[src/rtl/imem_line_fill.sv]
// Instruction-cache line-fill engine: turns one line refill request into a single
// memory burst, assembles the beats into a line and pulses b_dv_i once it is complete.
module imem_line_fill #(
    parameter int LINE_BITS = 256,
    parameter int BEAT_BITS = 64,
    parameter int BLK_LEN   = 59
) (
    input  logic                 clk,
    input  logic                 rst_n,
    input  logic [BLK_LEN-1:0]   b_addr_i,
    input  logic                 b_rd_i,
    output logic [LINE_BITS-1:0] b_data_i,
    output logic                 b_dv_i,
    output logic                 m_rd,
    output logic [63:0]          m_addr,
    output logic [7:0]           m_len,
    input  logic                 m_ack,
    input  logic                 m_rdv,
    input  logic [BEAT_BITS-1:0] m_rdata,
    output logic                 fill_busy
);

    localparam int BEATS = LINE_BITS / BEAT_BITS;
    localparam int CNT_W = (BEATS > 1) ? $clog2(BEATS) : 1;
    localparam int OFS_W = 64 - BLK_LEN;
    localparam logic [CNT_W-1:0] LAST_BEAT = CNT_W'(BEATS - 1);

    typedef enum logic [2:0] {
        IDLE,
        REQ,
        BEAT,
        DONE,
        DRAIN
    } state_t;

    state_t               r_state;
    logic [BLK_LEN-1:0]   r_addr;
    logic [CNT_W-1:0]     r_cnt;
    logic [LINE_BITS-1:0] r_line;
    logic                 w_lastBeat;

    assign w_lastBeat = m_rdv && (r_cnt == LAST_BEAT);

    // DRAIN keeps counting beats of an abandoned burst so the bus ends up idle
    // before a new request can go out; the line register is only written in BEAT.
    always_ff @(posedge clk) begin
        if (!rst_n) begin
            r_state <= IDLE;
            r_addr  <= '0;
            r_cnt   <= '0;
            r_line  <= '0;
        end else begin
            case (r_state)
                IDLE: begin
                    if (b_rd_i) begin
                        r_addr  <= b_addr_i;
                        r_cnt   <= '0;
                        r_state <= REQ;
                    end
                end
                REQ: begin
                    if (m_ack) begin
                        r_state <= b_rd_i ? BEAT : DRAIN;
                    end
                end
                BEAT: begin
                    if (m_rdv) begin
                        r_line[int'(r_cnt) * BEAT_BITS +: BEAT_BITS] <= m_rdata;
                        r_cnt <= r_cnt + 1'b1;
                    end
                    if (w_lastBeat) begin
                        r_state <= b_rd_i ? DONE : IDLE;
                    end else if (!b_rd_i) begin
                        r_state <= DRAIN;
                    end
                end
                DONE: begin
                    r_state <= IDLE;
                end
                DRAIN: begin
                    if (m_rdv) begin
                        r_cnt <= r_cnt + 1'b1;
                    end
                    if (w_lastBeat) begin
                        r_state <= IDLE;
                    end
                end
                default: begin
                    r_state <= IDLE;
                end
            endcase
        end
    end

    assign b_dv_i    = (r_state == DONE);
    assign m_rd      = (r_state == REQ);
    assign fill_busy = (r_state != IDLE);
    assign m_addr    = {r_addr, {OFS_W{1'b0}}};
    assign m_len     = 8'(BEATS - 1);
    assign b_data_i  = r_line;

endmodule

[config.mk]
export PLATFORM = asap7
export DESIGN_NAME = imem_line_fill
export DESIGN_NICKNAME = d
export VERILOG_FILES = /design/src/rtl/imem_line_fill.sv
export SDC_FILE = /design/constraint.sdc
export NUM_CORES = 1
export LEC_CHECK = 0
export BUFFER_PORTS_ARGS = -buffer_cell BUFx2_ASAP7_75t_R
export CELL_PAD_IN_SITES_DETAIL_PLACEMENT = 1
export CELL_PAD_IN_SITES_GLOBAL_PLACEMENT = 1
export CORE_MARGIN = 3
export CORE_UTILIZATION = 40
export CORNER = BC
export CTS_CLUSTER_DIAMETER = 8
export DETAILED_ROUTE_END_ITERATION = 8
export GPL_TIMING_DRIVEN = 1
export MAX_ROUTING_LAYER = M5
export PLACE_DENSITY = 0.81
export SLEW_MARGIN = 30
export SYNTH_ARGS = -nofsm -noshare
export SYNTH_HDL_FRONTEND = slang
export SYNTH_SLANG_ARGS = --single-unit
[constraint.sdc]
# times in ps, capacitances in fF
create_clock -name clk -period 500 [get_ports clk]
set_input_delay 25 -clock clk [delete_from_list [all_inputs] [get_ports clk]]
set_output_delay 25 -clock clk [all_outputs]
set_load 1 [all_outputs]
**Word-level counts from Yosys, hierarchy flattened**

Cells that the tools add are included.

- Bits of input ports: 128
- Memories kept: 0
- Bits in read-only memories: 0
- Latch bits: 0
- Word-level logic and storage cells: 39
- Bits in registers: 320
- Bits in writable memories: 0
- Output and inout port bits: 331

- Reductions and logical operators: 9
- Muxes and demuxes: 12
- Order comparisons: 0
- Shifts and indexed selects: 2
- $add $sub $neg: 2
- Div/mod/pow operators: 0
- Bitwise logic cells: 0
- Multipliers: 0
- Equal/unequal tests: 10

Operator list:

| operator | number |
|---|---|
| 256-bit bitwise mux | 1 |
| 64-bit by 33-bit variable shift with 256-bit output (first input constant) | 1 |
| 64-bit by 33-bit variable part select with 256-bit output | 1 |
| 8-bit negator with 33-bit output | 1 |
| 3-bit 2-to-1 mux | 6 |
| 3-bit one-hot mux with 4 select lines | 1 |
| 3-bit by 2-bit equality test with 1-bit output (second input constant) | 2 |
| 2-bit 2-to-1 mux | 3 |
| 2-bit by 1-bit inequality test with 1-bit output (second input constant) | 2 |
| 2-bit inequality test (second input constant) | 2 |
| 2-bit one-hot mux with 2 select lines | 1 |
| 2-bit AND reduction | 2 |
| 4-bit AND reduction | 1 |
| 3-bit by 1-bit equality test with 1-bit output (second input constant) | 1 |
| 3-bit equality test (second input constant) | 1 |
| 3-bit logical NOT | 1 |
| 3-bit inequality test (second input constant) | 1 |
| 3-bit AND reduction | 1 |
| 3-bit nonzero test | 1 |
| 2-bit by 1-bit adder with 2-bit output (second input constant) | 1 |
| 2-bit equality test (second input constant) | 1 |
| 2-bit nonzero test | 1 |
| 2-bit OR reduction | 1 |
| 1-bit logical AND | 1 |

**Logic depth before layout (Yosys ltp)**

Gate-level depths: netlist of the first run.

- Depth in word-level cells: 4
- Mapped depth: 7

**Worst setup path after synthesis of the first run**

OpenSTA, ideal clock, no wires.

- Path type: register to register
- From: reg r_state[0]
- To: reg r_line[200] (netlist: b_data_i[200])
- Arrival: 175.4 ps
- Clock period less this slack: 190.6 ps
- Setup time: 15.2 ps
- Stages on the path, launching flop included: 7
- Buffers on the path: 2
- Path slack: 309.4 ps
- Cell sequence: DFFHQNx1 -> NAND2x2 -> OR5x2 -> BUFx12f -> BUFx12f -> NAND2x1 -> OA211x2

- Word-level cells in the longest chain between the ends: 2

RTL lines:

| element | RTL line | RTL |
|---|---|---|
| from (decl) | 36 | `state_t r_state;` |
| from (signal assigned) | 63 | `r_state <= b_rd_i ? BEAT : DRAIN;` |
| from (signal assigned) | 72 | `r_state <= b_rd_i ? DONE : IDLE;` |
| 3-bit by 2-bit equality test with 1-bit output | 53 | `case (r_state)` |
| 2-bit AND reduction (no line) | n/a |  |
| to (signal, indexed assignment) | 68 | `r_line[int'(r_cnt) * BEAT_BITS +: BEAT_BITS] <= m_rdata;` |
| to (decl) | 39 | `logic [LINE_BITS-1:0] r_line;` |

Every way passes these cells.
A chain may end at the register's enable or synchronous reset.

**Final worst setup path of the first run**

- From: reg r_cnt[1]
- To: reg r_state[1]

- Word-level cells in the longest chain between the ends: 4
- Elaborated cells on any way between the ends: 7
- Those cells by class: 3 x eq/ne; 2 x mux; 2 x reduce/logical

RTL lines:

| element | RTL line | RTL |
|---|---|---|
| from (decl) | 38 | `logic [CNT_W-1:0] r_cnt;` |
| from (signal assigned) | 69 | `r_cnt <= r_cnt + 1'b1;` |
| from (signal assigned) | 82 | `r_cnt <= r_cnt + 1'b1;` |
| 2-bit equality test * | 42 | `assign w_lastBeat = m_rdv && (r_cnt == LAST_BEAT);` |
| 1-bit logical AND * | 42 |  |
| 3-bit inequality test (no line) (tied with other cells) | n/a |  |
| 4-bit AND reduction (no line) / 3-bit one-hot mux with 4 select lines (equally long branches) | n/a |  |

Every way passes the cells marked *; elsewhere a longest branch is shown, timed or not.

==> run summary, run 1 <==
The first detailed-routing pass took 4 iterations. For the total congestion overflow after global routing, the log shows 0. On the final layout, the worst hold slack is 1.35 ps.

The signal on the critical path passes through BUFx3 > OR5x2 > BUFx6f > INVx1 > OA211x2 > OA211x2 > BUFx2. The run gives 26.8% as the max-slew headroom at the worst pin. M2 is the most crowded layer.

The tools report the number of routed nets with antenna violations as 0. Entering global routing, the biggest net connects 151 pins. H-tree depth: 1. The total stage count of the critical path is 7. The critical path is of the flip-flop to flip-flop type. Synthesis inferred 320 register bits.

The post-route clock period utilization works out to 73.6%. The routed via count divided by cell count was 7.10. The number of placement rows is 79. The worst setup path is captured at a flip-flop. The critical path starts at r_cnt[1].

Summing all flip-flop and latch instances after layout gives 93.3 um2. The synthesized netlist contains 31 unique library cells. Once routing completed, OpenROAD measured the worst setup slack at 132 ps. The run gives 0 as the max-slew violation total from the final report. Ranked by total cell area, the synthesized netlist is headed by DFFHQNx1_ASAP7_75t_R (50%), OA211x2_ASAP7_75t_R (20%), INVx1_ASAP7_75t_R (7.5%). Dividing the detail-routed wire length by the instance count gives 3.09 um.

Cell type with the largest total area after synthesis: DFFHQNx1_ASAP7_75t_R. For the worst flop-to-flop path, the logic depth is 7. The largest single stage delay on the critical path is 81 ps. The sum of negative setup slack was 0 ps; the area of combinational cells with multiple inputs was 68.6 um2. The floorplan step set the die width to 27.7 um. The total power per unit cell area works out to 8960 mW/mm2. Across the run, the number of max-cap violations was 0. Timing would allow up to 2.72 GHz.

The number of buffers and inverters on the critical path is 4. For the worst setup path, the data required time is 562 ps. For the number of endpoints with negative hold slack in the final report, the log shows 0. During I/O placement, the number of pins put on the boundary was 459. The run gives 21.2% as the M3 global-route usage. The number of buffers between clock root and the deepest sink came out at 3. For this run, design rule violations remaining after detail routing come to 0. The number of port buffers was 445. The flow ran to the end, and the final reports show no timing, DRC or antenna violations.

The final layout contains 2,319 nets. At the end of routability-driven placement, the weighted congestion stood at 0.594. The commonest non-fill, non-tap cell in the layout was BUFx2_ASAP7_75t_R.

The fraction of post-synthesis cell area in the top cell type by area is 49.6%. The count of fill cells added during filler insertion was 3,327; the setup slack of the most critical reg-to-reg path was 132 ps. The minimum period implied by the final worst setup slack works out to 368 ps.

The critical path's slowest cell was DFFHQNx2_ASAP7_75t_R. By instance count, the cell type seen most on the critical path is OA211x2_ASAP7_75t_R. The synthesis-to-finish area growth is 37.7%, and the full die area is 767 um2. The proportion of synthesized chip area in sequential cells was 49.6%. Clock-pin slew was measured on the worst setup and hold paths at 15 ps. The die is 27.7 um tall. The run gives 16,800 as the via count. The clock net in this run drives a total of 320 sinks.

The endpoint of the most critical setup path was r_state[1]. For this block, the initial DRC count from the detailed router was 418. In this run the critical register-to-register path is captured at r_state[1]. The startpoint identified for the worst register-to-register timing path is r_cnt[1]. For this run, global-route usage on M4 was measured as 6.10%. Overall track demand over capacity in global routing: 13.9%. In this run, CTS created clock tree buffers numbering 27. Setup repair after global routing left no endpoint under its margin. Clock tree synthesis selected as its root buffer the cell BUFx8_ASAP7_75t_R. The tightest min-delay check is of the primary input to flip-flop type.

The clock insertion delay at the later pin of the skew report was 74 ps; the arrival time at the worst endpoint was 430 ps. The run gives 462 um2 as the core area. The run gives 22.0% as the M2 usage. Post-CTS repair changed the size of 0 cells. VDD sags by at most 5610 uV. On the critical path the largest part of the delay comes from buffers and inverters. Final design utilization: 56.1%.

The share of final-layout standard cells stronger than drive strength 1 works out to 57.9%. The top cell types in the final layout, fill and taps aside, are BUFx2_ASAP7_75t_R (819), INVx1_ASAP7_75t_R (321), DFFHQNx1_ASAP7_75t_R (319), OA211x2_ASAP7_75t_R (317), AO21x1_ASAP7_75t_R (130). The standby leakage power was 178 nW. The run gives 1 as the total of warnings raised by yosys.

Synthesis produced a netlist whose cell count is 1,443. After synthesis the cells add up to 188 um2. For the pin with the worst max-slew slack, the measured transition is 234 ps.

Buffers inserted to repair hold after CTS numbered 370. After synthesis, the mean cell area works out to 0.130 um2. The logs give 40.7% for the effective utilization at floorplan and 0 for the post-CTS setup buffer count. The first global-routing pass estimated 10.2 mm of wire.

Setup violations remaining at the end of the flow were counted as 0. TritonCTS built the clock tree. Total length of routed wires: 7.31 mm. The kind of start point of the critical path is a flip-flop. The via count of the first global-routing pass was 15,700. The largest fanout on the critical path is 82. The post-detailed-placement half-perimeter wirelength is 4.52 mm, and the worst setup timing slack at the placement stage is 161 ps. The repair_antennas step left the layout with diodes totalling 0. The setup clock skew after layout was 8.27 ps.
==> kinds of logic after synthesis <==
family / Yosys count / synth area share [%]
DFF: 320 / 49.6
AOI/OAI and AO/OA: 454 / 26.2
other: 2 / 0.0465
and+or+nand+nor: 212 / 10.2
buffers and inverters: 454 / 14.0
xor gates and xnor gates: 1 / 0.0852
==> registers in the layout, summed over array words and instances, names as in the netlist <==
signal    flops
r_state       3
b_data_i    256
r_addr       59
r_cnt         2
==> worst min path at each step <==
stage	startpoint	end	slack [ps]	cells past startpoint
6_report	m_rdata[3]	b_data_i[131]	1	4
5_1_grt	rst_n	r_state[2]	0.1	3
4_1_cts	m_rdata[1]	b_data_i[65]	0.1	4
3_5_place_dp	m_rdata[20]	b_data_i[148]	51	2
3_3_place_gp	m_rdata[16]	b_data_i[16]	51	2
2_1_floorplan	m_rdata[0]	b_data_i[0]	36	1
==> synth_stat cells <==
cell type,number
AND2x2_ASAP7_75t_R,1
AND3x1_ASAP7_75t_R,3
AND3x4_ASAP7_75t_R,1
AND4x1_ASAP7_75t_R,2
AND5x2_ASAP7_75t_R,1
AO21x1_ASAP7_75t_R,130
AO32x1_ASAP7_75t_R,1
AOI211x1_ASAP7_75t_R,1
AOI21x1_ASAP7_75t_R,2
BUFx12f_ASAP7_75t_R,6
BUFx2_ASAP7_75t_R,79
BUFx3_ASAP7_75t_R,29
BUFx4f_ASAP7_75t_R,4
BUFx6f_ASAP7_75t_R,12
DFFHQNx1_ASAP7_75t_R,320
INVx1_ASAP7_75t_R,322
INVx2_ASAP7_75t_R,2
NAND2x1_ASAP7_75t_R,131
NAND2x2_ASAP7_75t_R,2
NOR2x1_ASAP7_75t_R,3
OA211x2_ASAP7_75t_R,317
OA21x2_ASAP7_75t_R,2
OAI22x1_ASAP7_75t_R,1
OR2x2_ASAP7_75t_R,61
OR3x1_ASAP7_75t_R,3
OR4x1_ASAP7_75t_R,2
OR5x1_ASAP7_75t_R,1
OR5x2_ASAP7_75t_R,1
TIEHIx1_ASAP7_75t_R,1
TIELOx1_ASAP7_75t_R,1
XNOR2x2_ASAP7_75t_R,1
==> report_power, final <==
part / total, W / internal, W / switching (W)
registers: 0.00102 / 0.00101 / 0.0000121
logic: 0.000269 / 0.000146 / 0.000123
clock network: 0.00103 / 0.000531 / 0.000503
==> stage by stage <==
stage	power, W	area, um2	instances
global route	0.00237	259	2369
detailed placement	0.00125	215	1938
CTS	0.00232	256	2357
floorplan	0.00118	189	1454
finish	0.00232	259	2369
global placement	0.00125	215	1938
==> layout make-up <==
cell class / count / share of cell area (%)
sequential: 320 / 36.0
tap: 158 / 1.78
clock inverter: 20 / 2.33
tie: 13 / 0.219
timing repair buffer: 838 / 24.4
inverter: 324 / 5.49
clock buffer: 29 / 3.25
multi-input combinational: 667 / 26.5
==> worst min-delay path: cells and delay by family <==
kind            cells  cell delay, ps
compound gates      1              23
buf+inv             3              39
==> layer usage <==
layer  wire (um)  vias to the layer above  part of all wire, %
M5           355                        0                  4.9
M2          2510                     9187                   34
M6             0                        0                    0
M1             -                     6173                    -
M3          3400                     1198                   46
M7             0                        -                    0
M4          1050                      261                   14
No activity file was read; power rests on OpenSTA's default activity.
==> run 2, diff against run 1 <==
- clock period: 500 -> 365 ps (I/O delays scaled with it)
==> run 2 against run 1 <==
Against the previous run: setup slack worse by 54 ps; global-route usage up 0.55 points; sequential share of layout area down 0.22 points; utilization is 0.34 points higher; non-clock buffer count grew 43; critical path depth fell by 1; via count rose by 1.5%; first-iteration DRC count shrank 11%; total power grew 37%; sequential cell count stayed put; critical endpoint is now b_data_i[102].
==> run summary, run 2 (synthesis gave the netlist of run 1 again) <==
The post-layout net count was 2,361; the via count of the first global-routing pass was 16,300. The run finished with clean final reports. The die is 27.7 um tall. The hold slack is 1.60 ps. The tools report the number of routed nets with antenna violations as 0. The synthesis-to-finish area growth came out at 38.5%.

Summing all multi-input logic gate instances after layout gives 68.6 um2. The H-tree depth came out at 1. STA classifies the critical path startpoint as a flip-flop.

Entering global routing, the biggest net connects 131 pins. The clock-pin slew on the worst setup and hold paths works out to 19 ps. For this configuration, the core starts out at a cell density of 40.7%. The stage delay of the slowest cell on the critical path came out at 77 ps. The longest clock path from root to sink contains 3 buffers. The worst setup path is captured at a flip-flop. Routability-driven placement finished with a final weighted congestion of 0.629. The full die area came out at 767 um2.

STA puts the critical path data required time at 427 ps. The share of final-layout standard cells stronger than drive strength 1 was 58.7%. The initialized floorplan defines 79 standard-cell rows.

For this block, wires on M2 add up to 2.52 mm. Across every metal layer, demand over resource in global routing totals 14.4%. Max-cap violations in this run came to 0. In this run the worst path has a maximum fanout of 33. Wires add up to 7.66 mm. For this run, design rule violations remaining after detail routing come to 0. Summed over all nets, the half-perimeter wirelength after detailed placement is 4.60 mm. Measured against its own limit, the worst slew margin works out to 24.6%. TritonCTS built the clock tree. The depth of the most critical reg-to-reg path was 6; the core area was 462 um2.

Traced cell by cell, the critical path runs through INVx2 > OR5x2 > BUFx6f > NAND2x1 > OA211x2 > BUFx2. The cell count of the worst hold path works out to 5. The count of boundary I/O pins was 459; the clock insertion delay at the later pin of the skew report was 73 ps. After detailed routing, the average wire length per cell comes to 3.18 um. Flip-flop count of the largest register after layout: 256.

The clock sink total came out at 320. For the number of endpoints with negative hold slack in the final report, the log shows 0. The worst setup path is of the flip-flop to flip-flop kind. Detailed routing inserted a total of 17,100 vias.

The die width works out to 27.7 um. For this run, the top clock speed supported by timing is 3.48 GHz. The minimum period implied by the final worst setup slack works out to 287 ps.

The path class of the tightest hold or removal check is primary input to flip-flop. First-pass GRT wire length: 10.6 mm. The count of final setup violators is 0. Clock root buffer: BUFx8_ASAP7_75t_R. The library cell used most frequently in the layout, excluding fill and tap cells, is BUFx2_ASAP7_75t_R.

The transition time at the pin with the least slew margin came out at 241 ps. After clock tree synthesis, the setup repair step added 0 buffers. IR analysis of the VDD net gives a maximum drop of 7450 uV. The first detailed-routing pass ran for 4 iterations.

Across the whole layout, storage elements account for 93.3 um2. The number of clock buffers added by TritonCTS is 26. In the routed layout, each cell is associated on average with a via count of 7.08.

After global routing the overflow that remains totals 0. The post-route clock period utilization works out to 78.6%. Data on the critical path arrives at its endpoint at 349 ps. The number of port buffers was 445; the total power per unit cell area was 12,200 mW/mm2.

After filler insertion, the fill cell instance count of the layout stands at 3,423. After detailed routing, the M3 layer carries 3.64 mm of wire. For the final routed database, the setup TNS stands at 0 ps.

The tools report the setup clock skew after layout as 8.76 ps. The max-slew violation total from the final report came out at 0. Critical path's slowest cell: DFFHQNx2_ASAP7_75t_R. The repair_antennas step left the layout with diodes totalling 0.

Setup repair after global routing left no endpoint under its margin. The amount of wire on M4 after detailed routing came out at 1.07 mm. In the layout the commonest cells are BUFx2_ASAP7_75t_R (862), INVx1_ASAP7_75t_R (321), DFFHQNx1_ASAP7_75t_R (319), OA211x2_ASAP7_75t_R (317), AO21x1_ASAP7_75t_R (130). Summed over all cells, the static leakage comes to 178 nW. The number of DRC markers after the initial detailed-route iteration came out at 374.
-- run 2: cell count changes in the layout (fill, tap and decap cells not counted), moves of 2 or more --
cell | previous run | this run
CKINVDCx14_ASAP7_75t_R | 2 | 0
BUFx6f_ASAP7_75t_R | 3 | 6
BUFx2_ASAP7_75t_R | 819 | 862
BUFx16f_ASAP7_75t_R | 31 | 26
BUFx3_ASAP7_75t_R | 8 | 10
CKINVDCx5p33_ASAP7_75t_R | 2 | 7
-- run 2: worst paths after layout --
path / to / from / slack, ps
worst min-delay path: b_data_i[83] / m_rdata[19] / 2
worst max-delay path: b_data_i[102] / r_cnt[1] / 78
worst max register to register: b_data_i[102] / r_cnt[1] / 78
worst min register to register: r_addr[50] / r_addr[50] / 52
-- run 2: timing repair --
action	in CTS	in global routing
hold buffers	400	18
hold endpoints to repair	320	12
gates resized for setup	0	0
-- run 2: layer usage --
| layer | vias to the layer above | share of wire, % | GRT usage [%] |
|---|---|---|---|
| M7 | - | 0 | - |
| M3 | 1227 | 48 | 22.7 |
| M4 | 285 | 14 | 6.68 |
| M5 | 0 | 5.6 | 3.44 |
| M6 | 0 | 0 | - |
| M2 | 9303 | 33 | 21.4 |
| M1 | 6257 | - | - |
-- run 2: worst max-delay path: cells and delay by family (launching register included) --
kind                   cells  cell delay, ps
DFF                        1              77
buffers and inverters      3              69
AOI/OAI and AO/OA          1              21
and+or+nand+nor            2              80
-- run 2: area by class of cell --
type | instances | area share, %
Tie cell | 13 | 0.218
Inverter | 324 | 5.45
Clock buffer | 28 | 3.32
Multi-Input combinational cell | 667 | 26.3
Clock inverter | 20 | 2.06
Tap cell | 158 | 1.77
Sequential cell | 320 | 35.8
Timing Repair Buffer | 881 | 25.1
-- run 2: stage by stage --
step                instances  power [W]  utilization (%)  cell area (um2)  setup slack, ps
finish                   2411    0.00317             56.4              261             77.9
global route             2411    0.00323             56.4              261             74.1
CTS                      2391    0.00315             56.0              259             72.2
detailed placement       1943    0.00172             46.7              216             89.9
global placement         1943    0.00171             46.7              216             91.6
floorplan                1454    0.00161                -              189              174
-- run 2: report_power, final --
group	internal [W]	switching, W
logic	0.000209	0.000178
registers	0.00138	0.0000184
clock network	0.000738	0.000651
total	0.00233	0.000847
==> run 3, diff against run 2 <==
- ABC_AREA: default -> 1
- PLACE_DENSITY: 0.81 -> 0.8
- clock period: 365 -> 290 ps (I/O delays scaled with it)
==> run 3 against run 2 <==
Against the previous run: combinational power increased to 3.9 times the previous value; utilization increased by 0.087 points; wire length decreased by 1.9%; synthesized cell count increased by 0.14%; global-route usage decreased by 1.4 points; first-iteration DRC count decreased by 2.9%; cell count increased by 6.1%; largest cell class unchanged; clock skew decreased by 0.16 ps; worst hold slack got worse by 0.17 ps; die area increased by 3.7%.
==> run summary, run 3 <==
In this design, the stage delay of the slowest critical-path cell is 69 ps. Setup repair after global routing left no endpoint under its margin. The total power per unit cell area is 19,600 mW/mm2. Cells with a size suffix above 1 make up 60.5% of the layout. After floorplanning, the core was divided into 81 placement rows.

Traced cell by cell, the critical path runs through INVx8 > NAND3x2 > NOR2x2 > NAND2x2 > BUFx3 > AOI21x1 > OA21x2 > BUFx2. Count of hold-fix buffers inserted at cts: 407. The effective utilization at floorplan was 40.7%. The tools report the via count of the first global-routing pass as 15,900.

After clock tree synthesis, the clock-pin slew on the worst setup and hold paths is 16 ps. The clock root buffer was BUFx8_ASAP7_75t_R. The clock sink total was 320; the final estimated routing congestion in global placement was 0.626. Of the available clock period, the critical path in the final layout requires 85.7%.

The run gives 0 as the number of routed nets with antenna violations. The vertical die dimension is 28.2 um, and the required arrival time at the worst endpoint is 353 ps. The number of port buffers is 445. Grouping stages by cell kind, the critical path spends the most delay in flip-flops. Transition time at the pin with the least slew margin: 159 ps. In the post-synthesis netlist, the biggest area contributors are DFFHQNx1_ASAP7_75t_R (47%), OA21x2_ASAP7_75t_R (16%), AOI21x1_ASAP7_75t_R (12%).

The type of the worst setup path was flip-flop to flip-flop. The peak supply drop was 6520 uV. In this run, distinct cell masters in the synthesized netlist total 27. The count of maximum capacitance violations is 0. The routed via count divided by cell count is 6.58. The final layout contains routed wiring with a total length of 7.51 mm.

The slowest stage of the critical path is the DFFHQNx1_ASAP7_75t_R cell. The post-CTS setup buffer count is 0. TritonCTS built the clock tree. For the final database, setup skew stands at 8.60 ps.

Top flip-flop cell by instance count after synthesis: DFFHQNx1_ASAP7_75t_R. The standby leakage power was 177 nW; the share of flip-flops with an asynchronous set or reset was 0%. Post-detailed-placement half-perimeter wirelength: 4.68 mm. The synthesis-to-finish area growth was 38.9%; the post-layout net count was 2,507. The worst hold path class is primary input to flip-flop. The cell type with the largest total area after synthesis was DFFHQNx1_ASAP7_75t_R. Total of warnings raised by yosys: 1. Max-slew headroom at the worst pin: 50.2%. Setup violations remaining at the end of the flow were counted as 0. Entering global routing, the biggest net connects 73 pins. The run gives 4.02 GHz as the maximum clock frequency. The run gives 3 as the number of buffers between clock root and the deepest sink. Data arrives at the worst endpoint at 311 ps. The minimum period implied by the final worst setup slack came out at 249 ps. The logs give 0 for the total congestion overflow after global routing and 363 for the number of DRC markers after the initial detailed-route iteration.

Adding up every negative setup slack in the final design gives 0 ps. The H-tree depth was 1; the proportion of synthesized chip area in sequential cells was 47.4%. The tools report the count of boundary I/O pins as 459.

Cell with the most instances after synthesis: INVx1_ASAP7_75t_R. The placed instances occupy a cell area of 222 um2. Max-slew violation total from the final report: 0. Leaving out fill and tap cells, the most frequent cell in the layout is BUFx2_ASAP7_75t_R. Counting instances in the post-synthesis netlist gives the leading cell types as INVx1_ASAP7_75t_R (323), DFFHQNx1_ASAP7_75t_R (320), OA21x2_ASAP7_75t_R (311). In the synthesized netlist, the number of instances is 1,445. Power comes to 0.00536 W.

The run finished with clean final reports. The kind of start point of the critical path is a flip-flop. The first global-routing pass estimated 9.97 mm of wire. The total of cells resized after clock tree synthesis is 0, and the finished layout cell area is 274 um2. The repair_antennas step left the layout with diodes totalling 0.

The number of clock buffers added by TritonCTS is 24. After detailed routing, the number of remaining DRC violations is 0. Global routing used 13.1% of the available tracks. After detailed routing, the average wire length per cell comes to 2.94 um.

The largest fanout on the critical path was 16; the via count was 16,800. The core region is 484 um2. In this run the horizontal extent of the chip is 28.2 um. The number of buffer and inverter stages on the critical path was 3. The library cells used most frequently in the layout, excluding fill and tap cells, are BUFx2_ASAP7_75t_R (981), INVx1_ASAP7_75t_R (323), DFFHQNx1_ASAP7_75t_R (320), OA21x2_ASAP7_75t_R (311), AOI21x1_ASAP7_75t_R (198). The full die area was 795 um2; the fraction of post-synthesis cell area in the top cell type by area was 47.4%. Dividing the synthesized area by the synthesized cell count gives 0.136 um2. In this run the cell area of the synthesized design comes to 197 um2. The worst setup path is captured at a flip-flop.

The run gives 0 as the number of endpoints with negative hold slack in the final report. Flip-flop and latch count after synthesis: 320. The logs give 71 ps for the clock insertion delay at the later pin of the skew report and 4 for the total iterations of the first detailed-routing run.

The register with the most flip-flops in the layout has 256 of them.
==> run 3: cell count changes in the layout (fill, tap and decap cells not counted), moves of 4 or more <==
cell / before / now
BUFx16f_ASAP7_75t_R: 26 / 22
AO21x1_ASAP7_75t_R: 130 / 4
BUFx3_ASAP7_75t_R: 10 / 28
BUFx2_ASAP7_75t_R: 862 / 981
OA211x2_ASAP7_75t_R: 317 / 64
AOI21x1_ASAP7_75t_R: 2 / 198
NAND2x1_ASAP7_75t_R: 129 / 72
NOR2x1_ASAP7_75t_R: 3 / 7
NAND3x1_ASAP7_75t_R: 0 / 7
OA21x2_ASAP7_75t_R: 2 / 311
OR2x2_ASAP7_75t_R: 61 / 0
CKINVDCx5p33_ASAP7_75t_R: 7 / 1
==> run 3: cells by family (layout without fill, tap and decap cells) <==
kind of cell	count (synthesis)	after routing	synth area share, %
AO/OA/AOI/OAI	579	579	31.9
other	2	13	0.0444
AND/OR/NAND/NOR	99	99	5.06
buffers and inverters	445	1386	15.6
flip-flops	320	320	47.4
==> run 3: metal layers <==
layer  track usage [%]  wire [um]
M4                4.59        792
M7                   -          0
M2                19.0       2500
M6                   -          0
M5                3.69        423
M3                21.4       3800
==> run 3: worst paths after layout <==
path / cells past startpoint / startpoint / slack, ps / end
max: 8 / r_state[1] / 41 / b_data_i[148]
min: 5 / m_rdata[6] / 1 / b_data_i[70]
max reg2reg: 8 / r_state[1] / 41 / b_data_i[148]
min reg2reg: 2 / r_addr[33] / 47 / r_addr[33]
==> run 3: stage by stage <==
step	setup slack, ps	instances	util, %	hold slack (ps)
after global routing	36.3	2559	56.5	-0.111
after detailed placement	62.1	1982	45.9	35.9
final	41.4	2559	56.5	1.43
after floorplan	106	1456	-	20.1
after CTS	47.7	2433	54.6	-38.5
after global placement	66.4	1982	45.9	35.6
==> run 3: final cells by class <==
| cell class | count | area (um2) |
|---|---|---|
| Fill cell | 3590 | 210 |
| Sequential cell | 320 | 93.3 |
| Timing Repair Buffer | 1015 | 75.3 |
| Multi-Input combinational cell | 678 | 72.9 |
| Inverter | 327 | 14.5 |
| Clock buffer | 33 | 9.46 |
| Tap cell | 162 | 4.72 |
| Clock inverter | 11 | 2.96 |
| Tie cell | 13 | 0.569 |
==> run 3: worst min-delay path, stage by stage <==
cell,delay [ps]
BUFx2_ASAP7_75t_R,10
BUFx2_ASAP7_75t_R,12
BUFx2_ASAP7_75t_R,12
BUFx2_ASAP7_75t_R,17
OA21x2_ASAP7_75t_R,18
==> run 3: report_power, final <==
part	internal, W	switching (W)	leakage (nW)
combinational	0.000756	0.000732	113
sequential	0.00203	0.000129	52.5
clock	0.000969	0.000742	10.8
total	0.00376	0.00160	177
